This run uses the IHP SG13G2 PDK with a modified .lib file. The gates' delay, capacitance and power values were changed, so the results differ from those of the original IHP SG13G2. The other PDK files (.lef, .gds, wire RC) are unchanged.

`src/rtl/nios_mailbox_pkg.sv`:
```
// Shared definitions for the Nios II hardware mailbox: register map and STATUS layout.
package nios_mailbox_pkg;

  typedef enum logic [1:0] {
    ADDR_DATA   = 2'd0,
    ADDR_STATUS = 2'd1,
    ADDR_CLEAR  = 2'd2,
    ADDR_RSVD   = 2'd3
  } addr_e;

  // STATUS register layout; unlisted bits read as 0
  localparam int STATUS_W     = 20;
  localparam int ST_COUNT_LSB = 0;
  localparam int ST_COUNT_W   = 9;
  localparam int ST_EMPTY     = 16;
  localparam int ST_FULL      = 17;
  localparam int ST_ERR       = 18;
  localparam int ST_IRQ_EN    = 19;

endpackage

```
`src/rtl/mailbox_fifo.sv`:
```
// Synchronous show-ahead FIFO: dout always presents the head entry.
// Pointers wrap naturally; occupancy is tracked by a separate counter.
module mailbox_fifo #(
  parameter int DEPTH  = 16,
  parameter int DATA_W = 32,
  localparam int AW    = $clog2(DEPTH)
) (
  input  logic              clk,
  input  logic              rst,
  input  logic              push,
  input  logic              pop,
  input  logic              flush,
  input  logic [DATA_W-1:0] din,
  output logic [DATA_W-1:0] dout,
  output logic [AW:0]       count,
  output logic              full,
  output logic              empty
);

  logic [DATA_W-1:0] mem [DEPTH];
  logic [AW-1:0]     wr_ptr, rd_ptr;
  logic              do_push, do_pop;

  assign full    = (count == (AW+1)'(DEPTH));
  assign empty   = (count == '0);
  assign do_push = push & ~full;
  assign do_pop  = pop & ~empty;
  assign dout    = mem[rd_ptr];

  // Storage array, kept free of reset so it maps onto block RAM
  always_ff @(posedge clk) begin
    if (do_push) mem[wr_ptr] <= din;
  end

  // Pointer and occupancy bookkeeping; flush discards all entries
  always_ff @(posedge clk) begin
    if (rst || flush) begin
      wr_ptr <= '0;
      rd_ptr <= '0;
      count  <= '0;
    end else begin
      if (do_push) wr_ptr <= wr_ptr + 1'b1;
      if (do_pop)  rd_ptr <= rd_ptr + 1'b1;
      if (do_push && !do_pop)      count <= count + 1'b1;
      else if (do_pop && !do_push) count <= count - 1'b1;
    end
  end

endmodule

```
`src/rtl/nios_mailbox_slave.sv`:
```
// Avalon-MM mailbox slave: blocking push/pop through DATA, bounded stall with
// forced completion on timeout, STATUS/CLEAR control and a level interrupt.
module nios_mailbox_slave
  import nios_mailbox_pkg::*;
#(
  parameter int DEPTH    = 16,
  parameter int DATA_W   = 32,
  parameter int MAX_WAIT = 1024
) (
  input  logic              clock_clk,
  input  logic              reset_reset,
  input  logic [1:0]        avs_address,
  input  logic              avs_read,
  input  logic              avs_write,
  input  logic [DATA_W-1:0] avs_writedata,
  output logic [DATA_W-1:0] avs_readdata,
  output logic              avs_waitrequest,
  output logic              ins_irq
);

  localparam int AW = $clog2(DEPTH);
  localparam int WW = $clog2(MAX_WAIT + 1);

  addr_e             addr;
  logic              is_wr, is_rd, stall_cond, timeout, accept;
  logic              push, pop, flush;
  logic [WW-1:0]     wait_cnt;
  logic              err, irq_en;
  logic [DATA_W-1:0] fifo_dout;
  logic [AW:0]       count;
  logic              full, empty;
  logic [STATUS_W-1:0] status;

  // A simultaneous read+write is treated as a write
  assign addr       = addr_e'(avs_address);
  assign is_wr      = avs_write;
  assign is_rd      = avs_read & ~avs_write;
  assign stall_cond = (addr == ADDR_DATA) & ((is_wr & full) | (is_rd & empty));
  assign timeout    = stall_cond & (wait_cnt == WW'(MAX_WAIT));
  assign avs_waitrequest = stall_cond & (wait_cnt < WW'(MAX_WAIT));
  assign accept     = (is_wr | is_rd) & ~avs_waitrequest;

  // A timed-out access completes without touching the FIFO
  assign push  = accept & is_wr & (addr == ADDR_DATA) & ~timeout;
  assign pop   = accept & is_rd & (addr == ADDR_DATA) & ~timeout;
  assign flush = accept & is_wr & (addr == ADDR_CLEAR);

  mailbox_fifo #(.DEPTH(DEPTH), .DATA_W(DATA_W)) u_fifo (
    .clk   (clock_clk),
    .rst   (reset_reset),
    .push  (push),
    .pop   (pop),
    .flush (flush),
    .din   (avs_writedata),
    .dout  (fifo_dout),
    .count (count),
    .full  (full),
    .empty (empty)
  );

  // Assemble the STATUS word
  always_comb begin
    status = '0;
    status[ST_COUNT_LSB +: AW+1] = count;
    status[ST_EMPTY]  = empty;
    status[ST_FULL]   = full;
    status[ST_ERR]    = err;
    status[ST_IRQ_EN] = irq_en;
  end

  // Stall counter: counts stalled cycles, clears on acceptance or idle
  always_ff @(posedge clock_clk) begin
    if (reset_reset)          wait_cnt <= '0;
    else if (avs_waitrequest) wait_cnt <= wait_cnt + 1'b1;
    else                      wait_cnt <= '0;
  end

  // Sticky ERR and IRQ_EN control
  always_ff @(posedge clock_clk) begin
    if (reset_reset) begin
      err    <= 1'b0;
      irq_en <= 1'b0;
    end else if (accept && is_wr && addr == ADDR_STATUS) begin
      irq_en <= avs_writedata[ST_IRQ_EN];
      if (avs_writedata[ST_ERR]) err <= 1'b0;
    end else if (flush) begin
      err <= 1'b0;
    end else if (timeout) begin
      err <= 1'b1;
    end
  end

  // Read data register: loads only on an accepted read, holds otherwise
  always_ff @(posedge clock_clk) begin
    if (reset_reset) begin
      avs_readdata <= '0;
    end else if (accept && is_rd) begin
      case (addr)
        ADDR_DATA:   avs_readdata <= timeout ? '0 : fifo_dout;
        ADDR_STATUS: avs_readdata <= DATA_W'(status);
        default:     avs_readdata <= '0;
      endcase
    end
  end

  // Registered interrupt, one cycle behind the occupancy change
  always_ff @(posedge clock_clk) begin
    if (reset_reset) ins_irq <= 1'b0;
    else             ins_irq <= irq_en & ~empty;
  end

endmodule

```
`config.mk`:
```
export PLATFORM = ihp-sg13g2
export DESIGN_NAME = nios_mailbox_slave
export DESIGN_NICKNAME = d
export VERILOG_FILES = /design/src/rtl/nios_mailbox_pkg.sv /design/src/rtl/mailbox_fifo.sv /design/src/rtl/nios_mailbox_slave.sv
export SDC_FILE = /design/constraint.sdc
export NUM_CORES = 1
export LEC_CHECK = 0
export BUFFER_PORTS_ARGS = -buffer_cell sg13g2_buf_2
export CAP_MARGIN = 5
export CORE_MARGIN = 22
export CORE_UTILIZATION = 30
export CTS_CLUSTER_DIAMETER = 30
export DETAILED_ROUTE_END_ITERATION = 6
export LIB_FILES = /design/modified/sg13g2_stdcell_typ_1p20V_25C.lib
export SLEW_MARGIN = 20
export SYNTH_ARGS = -nofsm -noshare
export SYNTH_HDL_FRONTEND = slang
export SYNTH_SLANG_ARGS = --single-unit
export TNS_END_PERCENT = 30
```
`constraint.sdc`:
```
create_clock -name clock_clk -period 1.33 [get_ports clock_clk]
set_input_delay 0.133 -clock clock_clk [delete_from_list [all_inputs] [get_ports clock_clk]]
set_output_delay 0.133 -clock clock_clk [all_outputs]
set_load 0.05 [all_outputs]
```
`ihp-sg13g2_excerpts/config.mk`:
```
# Some lines of ihp-sg13g2/config.mk
# The design's config.mk overrides what is set with ?=.
export DONT_USE_CELLS += \
sg13g2_lgcp_1 \
sg13g2_sighold \
sg13g2_slgcp_1 \
sg13g2_dfrbp_2
export CORE_MARGIN ?= 17.5
export PLACE_DENSITY ?= 0.65
export MIN_ROUTING_LAYER    ?= Metal2
export MAX_ROUTING_LAYER    ?= Metal5
```
`ihp-sg13g2_excerpts/tech.lef`:
```
# Some lines of ihp-sg13g2/lef/sg13g2_tech.lef
LAYER Metal1
  TYPE ROUTING ;
  DIRECTION HORIZONTAL ;
  PITCH 0.42 ;
  WIDTH 0.16 ;
END Metal1
LAYER Metal2
  TYPE ROUTING ;
  DIRECTION VERTICAL ;
  PITCH 0.48 ;
  WIDTH 0.20 ;
END Metal2
LAYER Metal3
  TYPE ROUTING ;
  DIRECTION HORIZONTAL ;
  PITCH 0.42 ;
  WIDTH 0.20 ;
END Metal3
LAYER Metal4
  TYPE ROUTING ;
  DIRECTION VERTICAL ;
  PITCH 0.48 ;
  WIDTH 0.20 ;
END Metal4
LAYER Metal5
  TYPE ROUTING ;
  DIRECTION HORIZONTAL ;
  PITCH 0.42 ;
  WIDTH 0.20 ;
END Metal5
# Some lines of ihp-sg13g2/lef/sg13g2_stdcell.lef
SITE CoreSite
  CLASS CORE ;
  SIZE 0.48 BY 3.78 ;
END CoreSite
```
`ihp-sg13g2_excerpts/setRC.tcl`:
```
# Some lines of ihp-sg13g2/setRC.tcl
# Resistance in kohm and capacitance in pF, per um of wire. Final timing uses extracted values instead.
set_layer_rc -layer Metal2 -resistance 2.53519E-03 -capacitance 1.69121E-04
set_layer_rc -layer Metal3 -resistance 1.54329E-03 -capacitance 1.82832E-04
set_layer_rc -layer Metal4 -resistance 6.31424E-04 -capacitance 1.66454E-04
set_layer_rc -layer Metal5 -resistance 6.84051E-04 -capacitance 8.57431E-05
set_wire_rc -signal -resistance 2.07259E-03 -capacitance 1.73072E-04
set_wire_rc -clock -resistance 2.48603E-03 -capacitance 1.44812E-04
```
`ihp-sg13g2_excerpts/modified/cells.lib`:
```
/* Modified .lib (not the original IHP SG13G2 values) */
/* Excerpt of the modified library that the flow read. Cells: for some kinds of gate, the type with
   the most instances after synthesis (run 1). It also covers part of the worst setup path after
   synthesis (run 1). Some of that path's arcs have their delay table, with only the index points
   near the path's slews and loads. Where several tables fit an arc's edges, the slowest sets its
   delay; tables that set no delay on this path are left out. The other tables are samples, cut to
   their first index points. Other cells, attributes and tables are omitted. */
/* /design/modified/sg13g2_stdcell_typ_1p20V_25C.lib (modified) */
library (sg13g2_stdcell_typ_1p20V_25C) {
  delay_model : table_lookup;
  capacitive_load_unit (1,pf);
  leakage_power_unit : "1pW";
  time_unit : "1ns";
  voltage_unit : "1V";
  input_threshold_pct_fall : 50;
  input_threshold_pct_rise : 50;
  nom_voltage : 1.2;
  output_threshold_pct_fall : 50;
  output_threshold_pct_rise : 50;
  slew_lower_threshold_pct_fall : 20;
  slew_lower_threshold_pct_rise : 20;
  slew_upper_threshold_pct_fall : 80;
  slew_upper_threshold_pct_rise : 80;
  power_lut_template (POWER_7x7ds1) {
    variable_1 : input_transition_time;
    variable_2 : total_output_net_capacitance;
  }
  lu_table_template (TIMING_DELAY_7x7ds1) {
    variable_1 : input_net_transition;
    variable_2 : total_output_net_capacitance;
  }
  power_lut_template (passive_POWER_7x1ds1) {
    variable_1 : input_transition_time;
  }
  cell (sg13g2_a22oi_1) {
    area : 10.8486;
    cell_leakage_power : 118.035;
    pin (Y) {
      direction : "output";
      function : "!((A1*A2)+(B1*B2))";
      max_capacitance : 0.3;
      timing () {
        related_pin : "A1";
        timing_sense : negative_unate;
        timing_type : combinational;
        cell_rise (TIMING_DELAY_7x7ds1) {
          index_1 ("0.0186, 0.0966");
          index_2 ("0.001, 0.0234, 0.039");
          values ( \
            "0.0567791, 0.194827, 0.289528", \
            "0.0861294, 0.229799, 0.324891" \
          );
        }
      }
    }
    pin (A1) {
      direction : "input";
      capacitance : 0.00356915;
    }
    pin (A2) {
      direction : "input";
      capacitance : 0.00356004;
    }
    pin (B1) {
      direction : "input";
      capacitance : 0.00349355;
    }
    pin (B2) {
      direction : "input";
      capacitance : 0.0034677;
    }
  }
  cell (sg13g2_and2_1) {
    area : 9.072;
    cell_leakage_power : 82.566;
    pin (X) {
      direction : "output";
      function : "(A*B)";
      max_capacitance : 0.3;
      timing () {
        related_pin : "A";
        timing_sense : positive_unate;
        timing_type : combinational;
        cell_rise (TIMING_DELAY_7x7ds1) {
          index_1 ("0.0186, 0.0966, 0.174");
          index_2 ("0.001, 0.0234");
          values ( \
            "0.053701, 0.109416", \
            "0.0797746, 0.136278", \
            "0.0968849, 0.154058" \
          );
        }
      }
    }
    pin (A) {
      direction : "input";
      capacitance : 0.00261884;
    }
    pin (B) {
      direction : "input";
      capacitance : 0.0026122;
    }
  }
  cell (sg13g2_buf_16) {
    area : 45.36;
    pin (X) {
      direction : "output";
      function : "A";
      max_capacitance : 4.8;
      timing () {
        related_pin : "A";
        timing_sense : positive_unate;
        timing_type : combinational;
        cell_rise (TIMING_DELAY_7x7ds1) {
          index_1 ("0.0186, 0.0966");
          index_2 ("0.001, 0.3744");
          values ( \
            "0.0498129, 0.115648", \
            "0.0833129, 0.150211" \
          );
        }
      }
    }
    pin (A) {
      direction : "input";
      capacitance : 0.0204599;
    }
  }
  cell (sg13g2_buf_4) {
    area : 14.5152;
    cell_leakage_power : 182.171;
    pin (X) {
      direction : "output";
      function : "A";
      max_capacitance : 1.2;
      timing () {
        related_pin : "A";
        timing_sense : positive_unate;
        timing_type : combinational;
        cell_rise (TIMING_DELAY_7x7ds1) {
          index_1 ("0.0186, 0.0966");
          index_2 ("0.001, 0.0936");
          values ( \
            "0.0630678, 0.13036", \
            "0.10018, 0.168525" \
          );
        }
      }
      internal_power () {
        related_pin : "A";
        rise_power (POWER_7x7ds1) {
          index_1 ("0.0186, 0.0966");
          index_2 ("0.001, 0.0936, 0.156");
          values ( \
            "0.014889, 0.0163589, 0.0164759", \
            "0.0146708, 0.015696, 0.0159493" \
          );
        }
      }
    }
    pin (A) {
      direction : "input";
      capacitance : 0.00444258;
    }
  }
  cell (sg13g2_dfrbpq_1) {
    area : 48.9888;
    cell_leakage_power : 265.468;
    pin (Q) {
      direction : "output";
      function : "IQ";
      max_capacitance : 0.3;
      timing () {
        related_pin : "CLK";
        timing_sense : non_unate;
        timing_type : rising_edge;
        cell_fall (TIMING_DELAY_7x7ds1) {
          index_1 ("0.0186, 0.0966, 0.174");
          index_2 ("0.001, 0.0234, 0.039");
          values ( \
            "0.165085, 0.223756, 0.260792", \
            "0.205327, 0.264133, 0.301315", \
            "0.232379, 0.291154, 0.328296" \
          );
        }
      }
    }
    pin (CLK) {
      direction : "input";
      capacitance : 0.00321283;
      internal_power () {
        rise_power (passive_POWER_7x1ds1) {
          index_1 ("0.0186, 0.0966, 0.174");
          values ( \
            "0.00972118, 0.00938124, 0.00940447" \
          );
        }
      }
    }
    pin (D) {
      direction : "input";
      capacitance : 0.00164676;
    }
    pin (RESET_B) {
      direction : "input";
      capacitance : 0.00590053;
    }
    ff (IQ,IQN) {
      clear : "RESET_B'";
      clocked_on : "CLK";
      next_state : "D";
    }
  }
  cell (sg13g2_inv_1) {
    area : 5.4432;
    cell_leakage_power : 33.3917;
    pin (Y) {
      direction : "output";
      function : "!(A)";
      max_capacitance : 0.3;
      timing () {
        related_pin : "A";
        timing_sense : negative_unate;
        timing_type : combinational;
        cell_rise (TIMING_DELAY_7x7ds1) {
          index_1 ("0.0186, 0.0966");
          index_2 ("0.001, 0.0234");
          values ( \
            "0.0236494, 0.0976314", \
            "0.0458084, 0.146486" \
          );
        }
      }
    }
    pin (A) {
      direction : "input";
      capacitance : 0.00272408;
    }
  }
  cell (sg13g2_mux2_1) {
    area : 18.144;
    cell_leakage_power : 160.12;
    pin (X) {
      direction : "output";
      function : "(!S*A0)+(S*A1)";
      max_capacitance : 0.3;
      timing () {
        related_pin : "S";
        timing_sense : negative_unate;
        timing_type : combinational;
        when : "(A0 * !A1)";
        cell_fall (TIMING_DELAY_7x7ds1) {
          index_1 ("0.0186, 0.0966");
          index_2 ("0.001, 0.0234");
          values ( \
            "0.0956388, 0.141232", \
            "0.118674, 0.164218" \
          );
        }
      }
      internal_power () {
        related_pin : "S";
        rise_power (POWER_7x7ds1) {
          index_1 ("0.0186, 0.0966, 0.174");
          index_2 ("0.001, 0.0234");
          values ( \
            "0.00853216, 0.00888993", \
            "0.0084463, 0.00878593", \
            "0.00841698, 0.00869005" \
          );
        }
      }
    }
    pin (A0) {
      direction : "input";
      capacitance : 0.00261372;
    }
    pin (A1) {
      direction : "input";
      capacitance : 0.00271153;
    }
    pin (S) {
      direction : "input";
      capacitance : 0.00474729;
    }
  }
  cell (sg13g2_nand2_1) {
    area : 7.2576;
    cell_leakage_power : 33.3107;
    pin (Y) {
      direction : "output";
      function : "!(A*B)";
      max_capacitance : 0.3;
    }
    pin (A) {
      direction : "input";
      capacitance : 0.00317452;
    }
    pin (B) {
      direction : "input";
      capacitance : 0.00327593;
    }
  }
  cell (sg13g2_nand3_1) {
    area : 9.072;
    pin (Y) {
      direction : "output";
      function : "!(A*B*C)";
      max_capacitance : 0.3;
      timing () {
        related_pin : "C";
        timing_sense : negative_unate;
        timing_type : combinational;
        cell_rise (TIMING_DELAY_7x7ds1) {
          index_1 ("0.0186, 0.0966");
          index_2 ("0.001, 0.0234");
          values ( \
            "0.0266786, 0.08151", \
            "0.0524906, 0.118653" \
          );
        }
      }
    }
    pin (A) {
      direction : "input";
      capacitance : 0.00316775;
    }
    pin (B) {
      direction : "input";
      capacitance : 0.00331044;
    }
    pin (C) {
      direction : "input";
      capacitance : 0.00327709;
    }
  }
  cell (sg13g2_nor2_1) {
    area : 7.2576;
    cell_leakage_power : 56.388;
    pin (Y) {
      direction : "output";
      function : "!(A+B)";
      max_capacitance : 0.3;
    }
    pin (A) {
      direction : "input";
      capacitance : 0.00246295;
    }
    pin (B) {
      direction : "input";
      capacitance : 0.00236444;
    }
  }
  cell (sg13g2_nor2_2) {
    area : 10.8864;
    pin (Y) {
      direction : "output";
      function : "!(A+B)";
      max_capacitance : 0.3;
      timing () {
        related_pin : "B";
        timing_sense : negative_unate;
        timing_type : combinational;
        cell_rise (TIMING_DELAY_7x7ds1) {
          index_1 ("0.0186, 0.0966");
          index_2 ("0.001, 0.0234, 0.039");
          values ( \
            "0.0217426, 0.069522, 0.101482", \
            "0.0361094, 0.0932694, 0.125947" \
          );
        }
      }
    }
    pin (A) {
      direction : "input";
      capacitance : 0.00470069;
    }
    pin (B) {
      direction : "input";
      capacitance : 0.0045395;
    }
  }
  cell (sg13g2_o21ai_1) {
    area : 9.072;
    cell_leakage_power : 83.5824;
    pin (Y) {
      direction : "output";
      function : "!((A1+A2)*B1)";
      max_capacitance : 0.3;
      timing () {
        related_pin : "A1";
        timing_sense : negative_unate;
        timing_type : combinational;
        cell_rise (TIMING_DELAY_7x7ds1) {
          index_1 ("0.0186, 0.0966");
          index_2 ("0.001, 0.0234, 0.039");
          values ( \
            "0.0574837, 0.192319, 0.284646", \
            "0.0819995, 0.220188, 0.312758" \
          );
        }
      }
    }
    pin (A1) {
      direction : "input";
      capacitance : 0.00310183;
    }
    pin (A2) {
      direction : "input";
      capacitance : 0.00307335;
    }
    pin (B1) {
      direction : "input";
      capacitance : 0.00295286;
    }
  }
  cell (sg13g2_or4_1) {
    area : 14.5152;
    cell_leakage_power : 96.805;
    pin (X) {
      direction : "output";
      function : "(A+B+C+D)";
      max_capacitance : 0.3;
    }
    pin (A) {
      direction : "input";
      capacitance : 0.00217379;
    }
    pin (B) {
      direction : "input";
      capacitance : 0.00209761;
    }
    pin (C) {
      direction : "input";
      capacitance : 0.00207009;
    }
    pin (D) {
      direction : "input";
      capacitance : 0.00200112;
    }
  }
  cell (sg13g2_or4_2) {
    area : 16.3296;
    pin (X) {
      direction : "output";
      function : "(A+B+C+D)";
      max_capacitance : 0.6;
      timing () {
        related_pin : "A";
        timing_sense : positive_unate;
        timing_type : combinational;
        cell_fall (TIMING_DELAY_7x7ds1) {
          index_1 ("0.0186, 0.0966");
          index_2 ("0.001, 0.0468");
          values ( \
            "0.2039, 0.29659", \
            "0.226936, 0.319459" \
          );
        }
      }
    }
    pin (A) {
      direction : "input";
      capacitance : 0.00215705;
    }
    pin (B) {
      direction : "input";
      capacitance : 0.00209591;
    }
    pin (C) {
      direction : "input";
      capacitance : 0.00206934;
    }
    pin (D) {
      direction : "input";
      capacitance : 0.00199757;
    }
  }
  cell (sg13g2_tiehi) {
    area : 7.2576;
    cell_leakage_power : 38.9043;
    pin (L_HI) {
      direction : "output";
      function : "1";
    }
  }
  cell (sg13g2_xnor2_1) {
    area : 14.5152;
    cell_leakage_power : 97.3835;
    pin (Y) {
      direction : "output";
      function : "!(A^B)";
      max_capacitance : 0.3;
      timing () {
        related_pin : "A";
        timing_sense : non_unate;
        timing_type : combinational;
        cell_rise (TIMING_DELAY_7x7ds1) {
          index_1 ("0.0186, 0.0966");
          index_2 ("0.001, 0.0234");
          values ( \
            "0.0391652, 0.134219", \
            "0.0589952, 0.15738" \
          );
        }
      }
    }
    pin (A) {
      direction : "input";
      capacitance : 0.00455365;
    }
    pin (B) {
      direction : "input";
      capacitance : 0.00412153;
    }
  }
}
```
# results with the modified .lib
# Use of the excerpt's cells after synthesis (run 1)
# cell n area_um2
set synth_cell_usage {}
lappend synth_cell_usage {dfrbpq_1 575 28168.6}
lappend synth_cell_usage {mux2_1 512 9289.7}
lappend synth_cell_usage {o21ai_1 60 544.3}
lappend synth_cell_usage {buf_4 56 812.9}
lappend synth_cell_usage {nor2_1 56 406.4}
lappend synth_cell_usage {nand2_1 49 355.6}
lappend synth_cell_usage {a22oi_1 39 423.1}
lappend synth_cell_usage {and2_1 24 217.7}
lappend synth_cell_usage {buf_16 19 861.8}
lappend synth_cell_usage {inv_1 13 70.8}
lappend synth_cell_usage {nand3_1 11 99.8}
lappend synth_cell_usage {xnor2_1 9 130.6}
lappend synth_cell_usage {or4_1 8 116.1}
lappend synth_cell_usage {nor2_2 4 43.5}
lappend synth_cell_usage {or4_2 1 16.3}
lappend synth_cell_usage {tiehi 1 7.3}
lappend synth_cell_usage {{types not in the excerpt (26)} 367 8074.1}
lappend synth_cell_usage {total 1804 49638.7}

# Worst setup path after synthesis (run 1), arc by arc
# OpenSTA, ideal clock, no wires.
dict set report synth_path_start {
  kind {flip-flop to flip-flop}
  launch_clk_at_ns 0.0000
}
# cell arc edge_in_out input_transition_ns fanout output_load_pF cell_delay_ns t_out_ns
set synth_arcs {}
lappend synth_arcs {dfrbpq_1 CLK->Q rise->fall 0.0000 1 0.0101 0.1793 0.1793}
lappend synth_arcs {buf_8 A->X fall->fall 0.0434 10 0.0304 0.0759 0.2552}
lappend synth_arcs {or4_2 A->X fall->fall 0.0246 1 0.0101 0.2241 0.4794}
lappend synth_arcs {buf_8 A->X fall->fall 0.0563 7 0.0212 0.0785 0.5579}
lappend synth_arcs {nor2_2 B->Y fall->rise 0.0221 1 0.0104 0.0427 0.6006}
lappend synth_arcs {buf_8 A->X rise->rise 0.0446 7 0.0252 0.0694 0.6700}
lappend synth_arcs {nor4_2 D->Y rise->fall 0.0242 4 0.0126 0.0273 0.6973}
lappend synth_arcs {nand3_1 C->Y fall->rise 0.0289 1 0.0046 0.0392 0.7365}
lappend synth_arcs {buf_4 A->X rise->rise 0.0344 5 0.0720 0.1223 0.8588}
lappend synth_arcs {buf_16 A->X rise->rise 0.0772 10 0.0479 0.0833 0.9421}
lappend synth_arcs {mux2_1 S->X rise->fall 0.0253 1 0.0017 0.0990 1.0411}
dict set report synth_path_end {
  arrival_time_ns 1.0411
  t_required_ns 1.2030
  path_slack_ns 0.1619
}

# results with the modified .lib
==> metrics, run 1 <==
post-route cell area=between 60000 and 70000 um^2; gate count after technology mapping=about 1800; post-synthesis sequential area ratio=0.567; worst hold path type=in -> reg; power per cell area=approximately 830 nW/um^2; gr usage total=0.0599; max_slew headroom=0.901; Max Cap Viol=0; FMAX=about 790 MHz; HPWL Detailed=approximately 67000 um; main flop type after synthesis=dfrbpq_1; max-fanout violation count=1; # IOs=72; period utilisation layout=0.956; Final Net Count=between 2000 and 3000; dpl cell area=between 50000 and 60000 um^2; DIE AREA=a little over 200000 um^2; DR vias=about 16000; CP arrival=1.50 ns; number of H-tree levels=5; CP max-delay cell=or4_2; slowest stage delay, CP=~0.24 ns; kind of critical path=reg -> reg; synth top area cells=dfrbpq_1 (57%), mux2_1 (19%), mux4_1 (9.9%), buf_8 (2.2%), buf_16 (1.7%); Reg2Reg Depth=7; global route overflow=0; Netlist Area Pre-Place=around 50000 um^2; CP Cell Sequence=or4_2, buf_1, nor4_1, buf_1, o21ai_1, a21o_1, o21ai_1; hold depth=4; Initial DRC Count=606; Worst Skew=between 0.01 and 0.015 ns; Synth Warn #=1; startpoint class of the critical path=flip-flop; Data required, critical path=between 1.5 and 2 ns; routed wl Metal3=about 43000 um; Worst Max-Slew Pin Slew=between 0.2 and 0.25 ns; ratio of cells with drive above 1 in the final layout=0.189; final hold viol count=0; pre-CTS setup slack=between 0.02 and 0.03 ns; Clock Latency Late Sink=between 0.3 and 0.4 ns; Final WS setup=a little under 0.06 ns; Routed Metal2 length=50000 um; number of global-route vias before repair=approximately 18000; Top Family by Delay on Critical Path=simple AND/OR/NAND/NOR gates; drt first pass iters=4; failing checks=fanout limit; IO Port Bufs=a little over 70; via/cell ratio=between 5 and 6; final setup fails=0; Peak VDD IR=between 15 and 20 mV; largest net degree at the start of global routing=17; worst-case clock buffer depth=4; setup TNS=0 ns; filler cell count=between 9000 and 10000; Mean Syn Cell Area=between 20 and 30 um^2; Slew Limit Fails=0; drt wl/cell=between 30 and 40 um; initial antenna violation count=0; RSZ-0062 raised after global routing=true; leading area contributor after synthesis=dfrbpq_1; instance count on the critical path=7; Reg2Reg Setup Slack=0.06 ns; Core ar.=164000 um^2; Netlist cell types=42; Initial Utilization=0.302; clock slew at reported path FFs=around 0.020 ns; status=complete, but fails checks; clock root buffer=buf_16; Rows=107; ANT cells=0; Layout area overhead=31.3%; DRC=0; DR WL Metal4=between 600 and 700 um; first-pass GRT wire length=between 100000 and 150000 um; CP Capture Type=flip-flop; CTS buffer count=204; DRT Wirelength=93500 um; minimum clock period=1.27 ns; CTS tree=built; routability cong.=0.467; n_taps=0; post-synth top area share=0.567; die width=~450 um; number of nets still failing antenna checks after routing=0; leakage power=between 4 and 5 uW; synthesized flop and latch total=approximately 580; Power Total=roughly 54000 uW; clk sink count=575; die height=around 450 um; Crit Path Max Fanout=7; worst path buffer plus inverter count=2
## metrics by stage
stage | util | std cells | hold slack [ns]
after global routing | 0.396 | 2861 | 0.0258
after floorplan | - | 2378 | 0.270
after detailed placement | 0.326 | 2505 | 0.281
after global placement | 0.326 | 2505 | 0.280
after CTS | 0.396 | 2859 | 0.0248
final | 0.396 | 2861 | 0.0716
## state kept, by name, indices dropped and copies added, names as in the netlist, named ones only
register and flops:
avs_readdata 32, wait_cnt 11, u_fifo.wr_ptr 4, u_fifo.mem 512
u_fifo.rd_ptr 4, ins_irq 1, err 1, u_fifo.count 5
irq_en 1
## layer usage
layer,vias up,part of all wire,track usage
Metal1,8582,-,-
Metal5,-,0,0
Metal2,7373,0.53,0.142
Metal3,129,0.46,0.101
Metal4,0,0.0073,0
## synthesized netlist by cell type, types with 2 or more instances
master	n
o21ai_1	60
dlygate4sd2_1	30
inv_1	13
xnor2_1	9
nor4_1	3
and2_1	24
nor3_1	10
buf_8	46
nor4_2	3
xor2_1	7
nand2b_1	16
or4_1	8
mux2_1	512
buf_1	32
or3_1	2
buf_2	30
a22oi_1	39
and4_1	2
and3_1	3
nor2b_1	7
or2_1	7
buf_16	19
nand4_1	8
a21o_1	12
nor2_2	4
a21oi_1	8
nand2_1	49
dfrbpq_1	575
mux4_1	129
buf_4	56
nand2_2	4
nand3_1	11
nor2_1	56
mux2_2	2
## area by class of cell
type / count / area [um^2] / share of cell area
tie cells: 575 / 4170 / 0.0640
clock inverters: 39 / 312 / 0.00479
repair buffers: 378 / 4110 / 0.0631
clock buffers: 279 / 10600 / 0.163
multi-input cells: 1002 / 17700 / 0.272
inverters: 13 / 76.2 / 0.00117
flip-flops and latches: 575 / 28200 / 0.432
## repair_timing
action,4_1_cts,5_1_grt
resized for setup,1,9
hold endpoints to repair,172,0
pin swaps,0,2
setup buffers,0,2
hold buffers,36,0
setup endpoints to repair,1,92
## worst min-delay path, cell delays in order
cell	delay, ns
buf_2	0.08
nor2b_1	0.07
nand3_1	0.05
a21oi_1	0.06
## report_power, final
group          internal [uW]  total [uW]  switching [uW]
sequential             21200       21400             174
combinational            861        1770             904
clock                  21100       30600            9500
## cell usage in the layout (no fill, tap or decap), types with 44 or more instances in the layout
cell type and n:
mux2_1 512, buf_1 143, nor2_1 56, nand2_1 49
o21ai_1 60, mux4_1 129, buf_16 211, buf_8 61
buf_4 44, buf_2 162, tiehi 575, dfrbpq_1 573
## cell families (layout without fill, tap and decap cells)
family,count (synthesis),after routing,synth area share
AOI/OAI and AO/OA,121,121,0.0246
muxes,643,643,0.287
xor gates and xnor gates,16,16,0.00468
buffers and inverters,226,709,0.0760
DFF,575,575,0.567
and+or+nand+nor,222,222,0.0402
other,1,575,0.000146
## final timing paths
path                         start                to
setup reg to reg   u_fifo.count[0]   avs_readdata[4]
setup / recovery   u_fifo.count[0]   avs_readdata[4]
hold reg to reg   avs_readdata[11]  avs_readdata[11]
hold / removal      avs_address[1]            irq_en
Power figures use the tool's default switching activity.
==> run 2, diff against run 1 <==
GPL_TIMING_DRIVEN = 0   (was default)
# results with the modified .lib
==> run 2 against run 1 <==
  * The run still ends with fanout limit unresolved
  * Sequential power barely moved
  * Via count rose by 5.5%
  * Worst setup slack got worse by 0.030 ns
  * Sequential share of layout area fell by 3.1 points
  * Clock power rose by 8.2%
  * Fmax fell by 2.3%
  * Combinational power rose by 10%
  * Core utilization rose by 3.0 points
  * Routed wire length rose by 23%
  * Final area rose by 7.7%
  * Non-clock buffer count rose by 76
  * Largest power group unchanged
  * Highest routed layer unchanged
==> metrics, run 2 (synthesis results as in run 1) <==
gr usage total=0.0727; Data required, critical path=1.58 ns; pre-CTS setup slack=-0.675 ns; biggest regs=u_fifo.mem (512), avs_readdata (32), wait_cnt (11); CP Cell Sequence=dlygate4sd3_1, buf_16, or2_2, buf_2, nor2_2, buf_4, and4_1, buf_8, nand2_2, buf_8, buf_16, buf_16, mux2_1; first-pass GRT wire length=approximately 160000 um; Max Cap Viol=0; non-filler cells in the finished layout=2969; Power Total=56500 uW; clock slew at reported path FFs=roughly 0.020 ns; commonest non-fill, non-tap cell in the layout=tiehi; DR vias=17000; Multi-input gate area=between 15000 and 20000 um^2; DRT Wirelength=~120000 um; CP max-delay cell=dlygate4sd3_1; initial antenna violation count=0; CP arrival=approximately 1.6 ns; Worst Max-Slew Pin Slew=approximately 0.28 ns; Peak VDD IR=around 19 mV; global route overflow=0; worst hold path type=in -> reg; Crit Path Max Fanout=8; via/cell ratio=roughly 5.7; clk sink count=575; slowest stage delay, CP=~0.38 ns; IO Port Bufs=36; final hold viol count=0; startpoint class of the critical path=input port; # IOs=72; die width=between 400 and 500 um; Clock Latency Late Sink=0.38 ns; kind of critical path=in -> reg; status=complete, but fails checks; leakage power=between 4 and 5 uW; ANT cells=0; Worst path most repeated cell=buf_16; Final Net Count=2879; worst-case clock buffer depth=4; final setup fails=0; CP Capture Type=flip-flop; Layout area overhead=41.4%; Min Hold Slack=roughly 0.073 ns; max FFs per register=roughly 510; max-fanout violation count=1; Core ar.=164000 um^2; drt wl/cell=38.8 um; Routed Metal2 length=slightly above 60000 um; largest net degree at the start of global routing=17; Worst Skew=between 0.015 and 0.02 ns; Metal3 Usage GRT=0.121; n_taps=0; drt first pass iters=4; routed wl Metal3=around 52000 um; clock root buffer=buf_16; Final WS setup=approximately 0.028 ns; Metal2 Usage GRT=0.175; commonest cells after routing, fill and taps aside=tiehi (575), dfrbpq_1 (571), mux2_1 (512); Biggest register=u_fifo.mem; routability cong.=approximately 0.46; Initial Utilization=0.302; number of H-tree levels=5; period utilisation layout=0.979; Initial DRC Count=roughly 810; Rows=107; DIE AREA=a little over 200000 um^2; Reg area=around 28000 um^2; Slew Limit Fails=0; RSZ-0062 raised after global routing=true; Placed Cells incl. Taps=2547; max_slew headroom=0.890; DR WL Metal4=around 1500 um; GR peak layer=Metal2; number of nets still failing antenna checks after routing=0; die height=approximately 450 um; FMAX=a little under 800 MHz; DRC=0; ratio of cells with drive above 1 in the final layout=0.233; power per cell area=approximately 810 nW/um^2; number of global-route vias before repair=approximately 18000; grt Metal4 use=0.000494; HPWL Detailed=approximately 84000 um; minimum clock period=1.30 ns; filler cell count=slightly above 9000; CTS buffer count=220; CTS tree=built; failing checks=fanout limit
[run 2: worst paths after layout]
path / depth (start not counted) / slack (ns) / to / start
worst max-delay path: 13 / 0.03 / u_fifo.mem[8][18] / avs_address[1]
worst min-delay path: 3 / 0.07 / avs_readdata[16] / reset_reset
worst max register to register: 8 / 0.04 / avs_readdata[20] / flip-flop
worst min register to register: 2 / 0.29 / avs_readdata[20] / avs_readdata[20]
[run 2: repair_timing]
action | CTS | global route
endpoints found under the hold margin | 196 | 0
hold buffers | 35 | 0
pin swaps | 10 | 9
setup endpoints to repair | 515 | 304
resized for setup | 295 | 60
gates cloned | 0 | 0
setup buffers | 19 | 22
[run 2: area by class of cell]
class,instances,area share
Timing Repair Buffer,244,0.0590
Tie cell,575,0.0595
Clock buffer,305,0.165
Multi-Input combinational cell,1002,0.253
Inverter,13,0.00119
Sequential cell,575,0.401
Clock inverter,45,0.00481
Buffer,210,0.0560
[run 2: where the power goes]
group	switching [uW]	total, uW	internal (uW)
sequential	181	21400	21300
clock	10100	33100	23000
combinational	980	1950	965
total	11300	56500	45200
[run 2: layer usage]
layer,vias up,part of all wire
Metal5,-,0
Metal3,200,0.45
Metal2,7956,0.54
Metal4,0,0.013
Metal1,8812,-
[run 2: per-stage QoR]
step / cell area, um^2 / utilization / setup TNS (ns)
final: 70200 / 0.427 / 0
after global routing: 70200 / 0.427 / -0.263
after CTS: 69300 / 0.422 / -0.0498
after detailed placement: 55100 / 0.335 / -163.08
after global placement: 54100 / 0.329 / -3.00
after floorplan: 53800 / - / 0
[run 2: worst max-delay path: cells and delay by family]
family | cells | cell delay, ns
buf+inv | 8 | 0.96
simple gates | 4 | 0.35
mux | 1 | 0.09
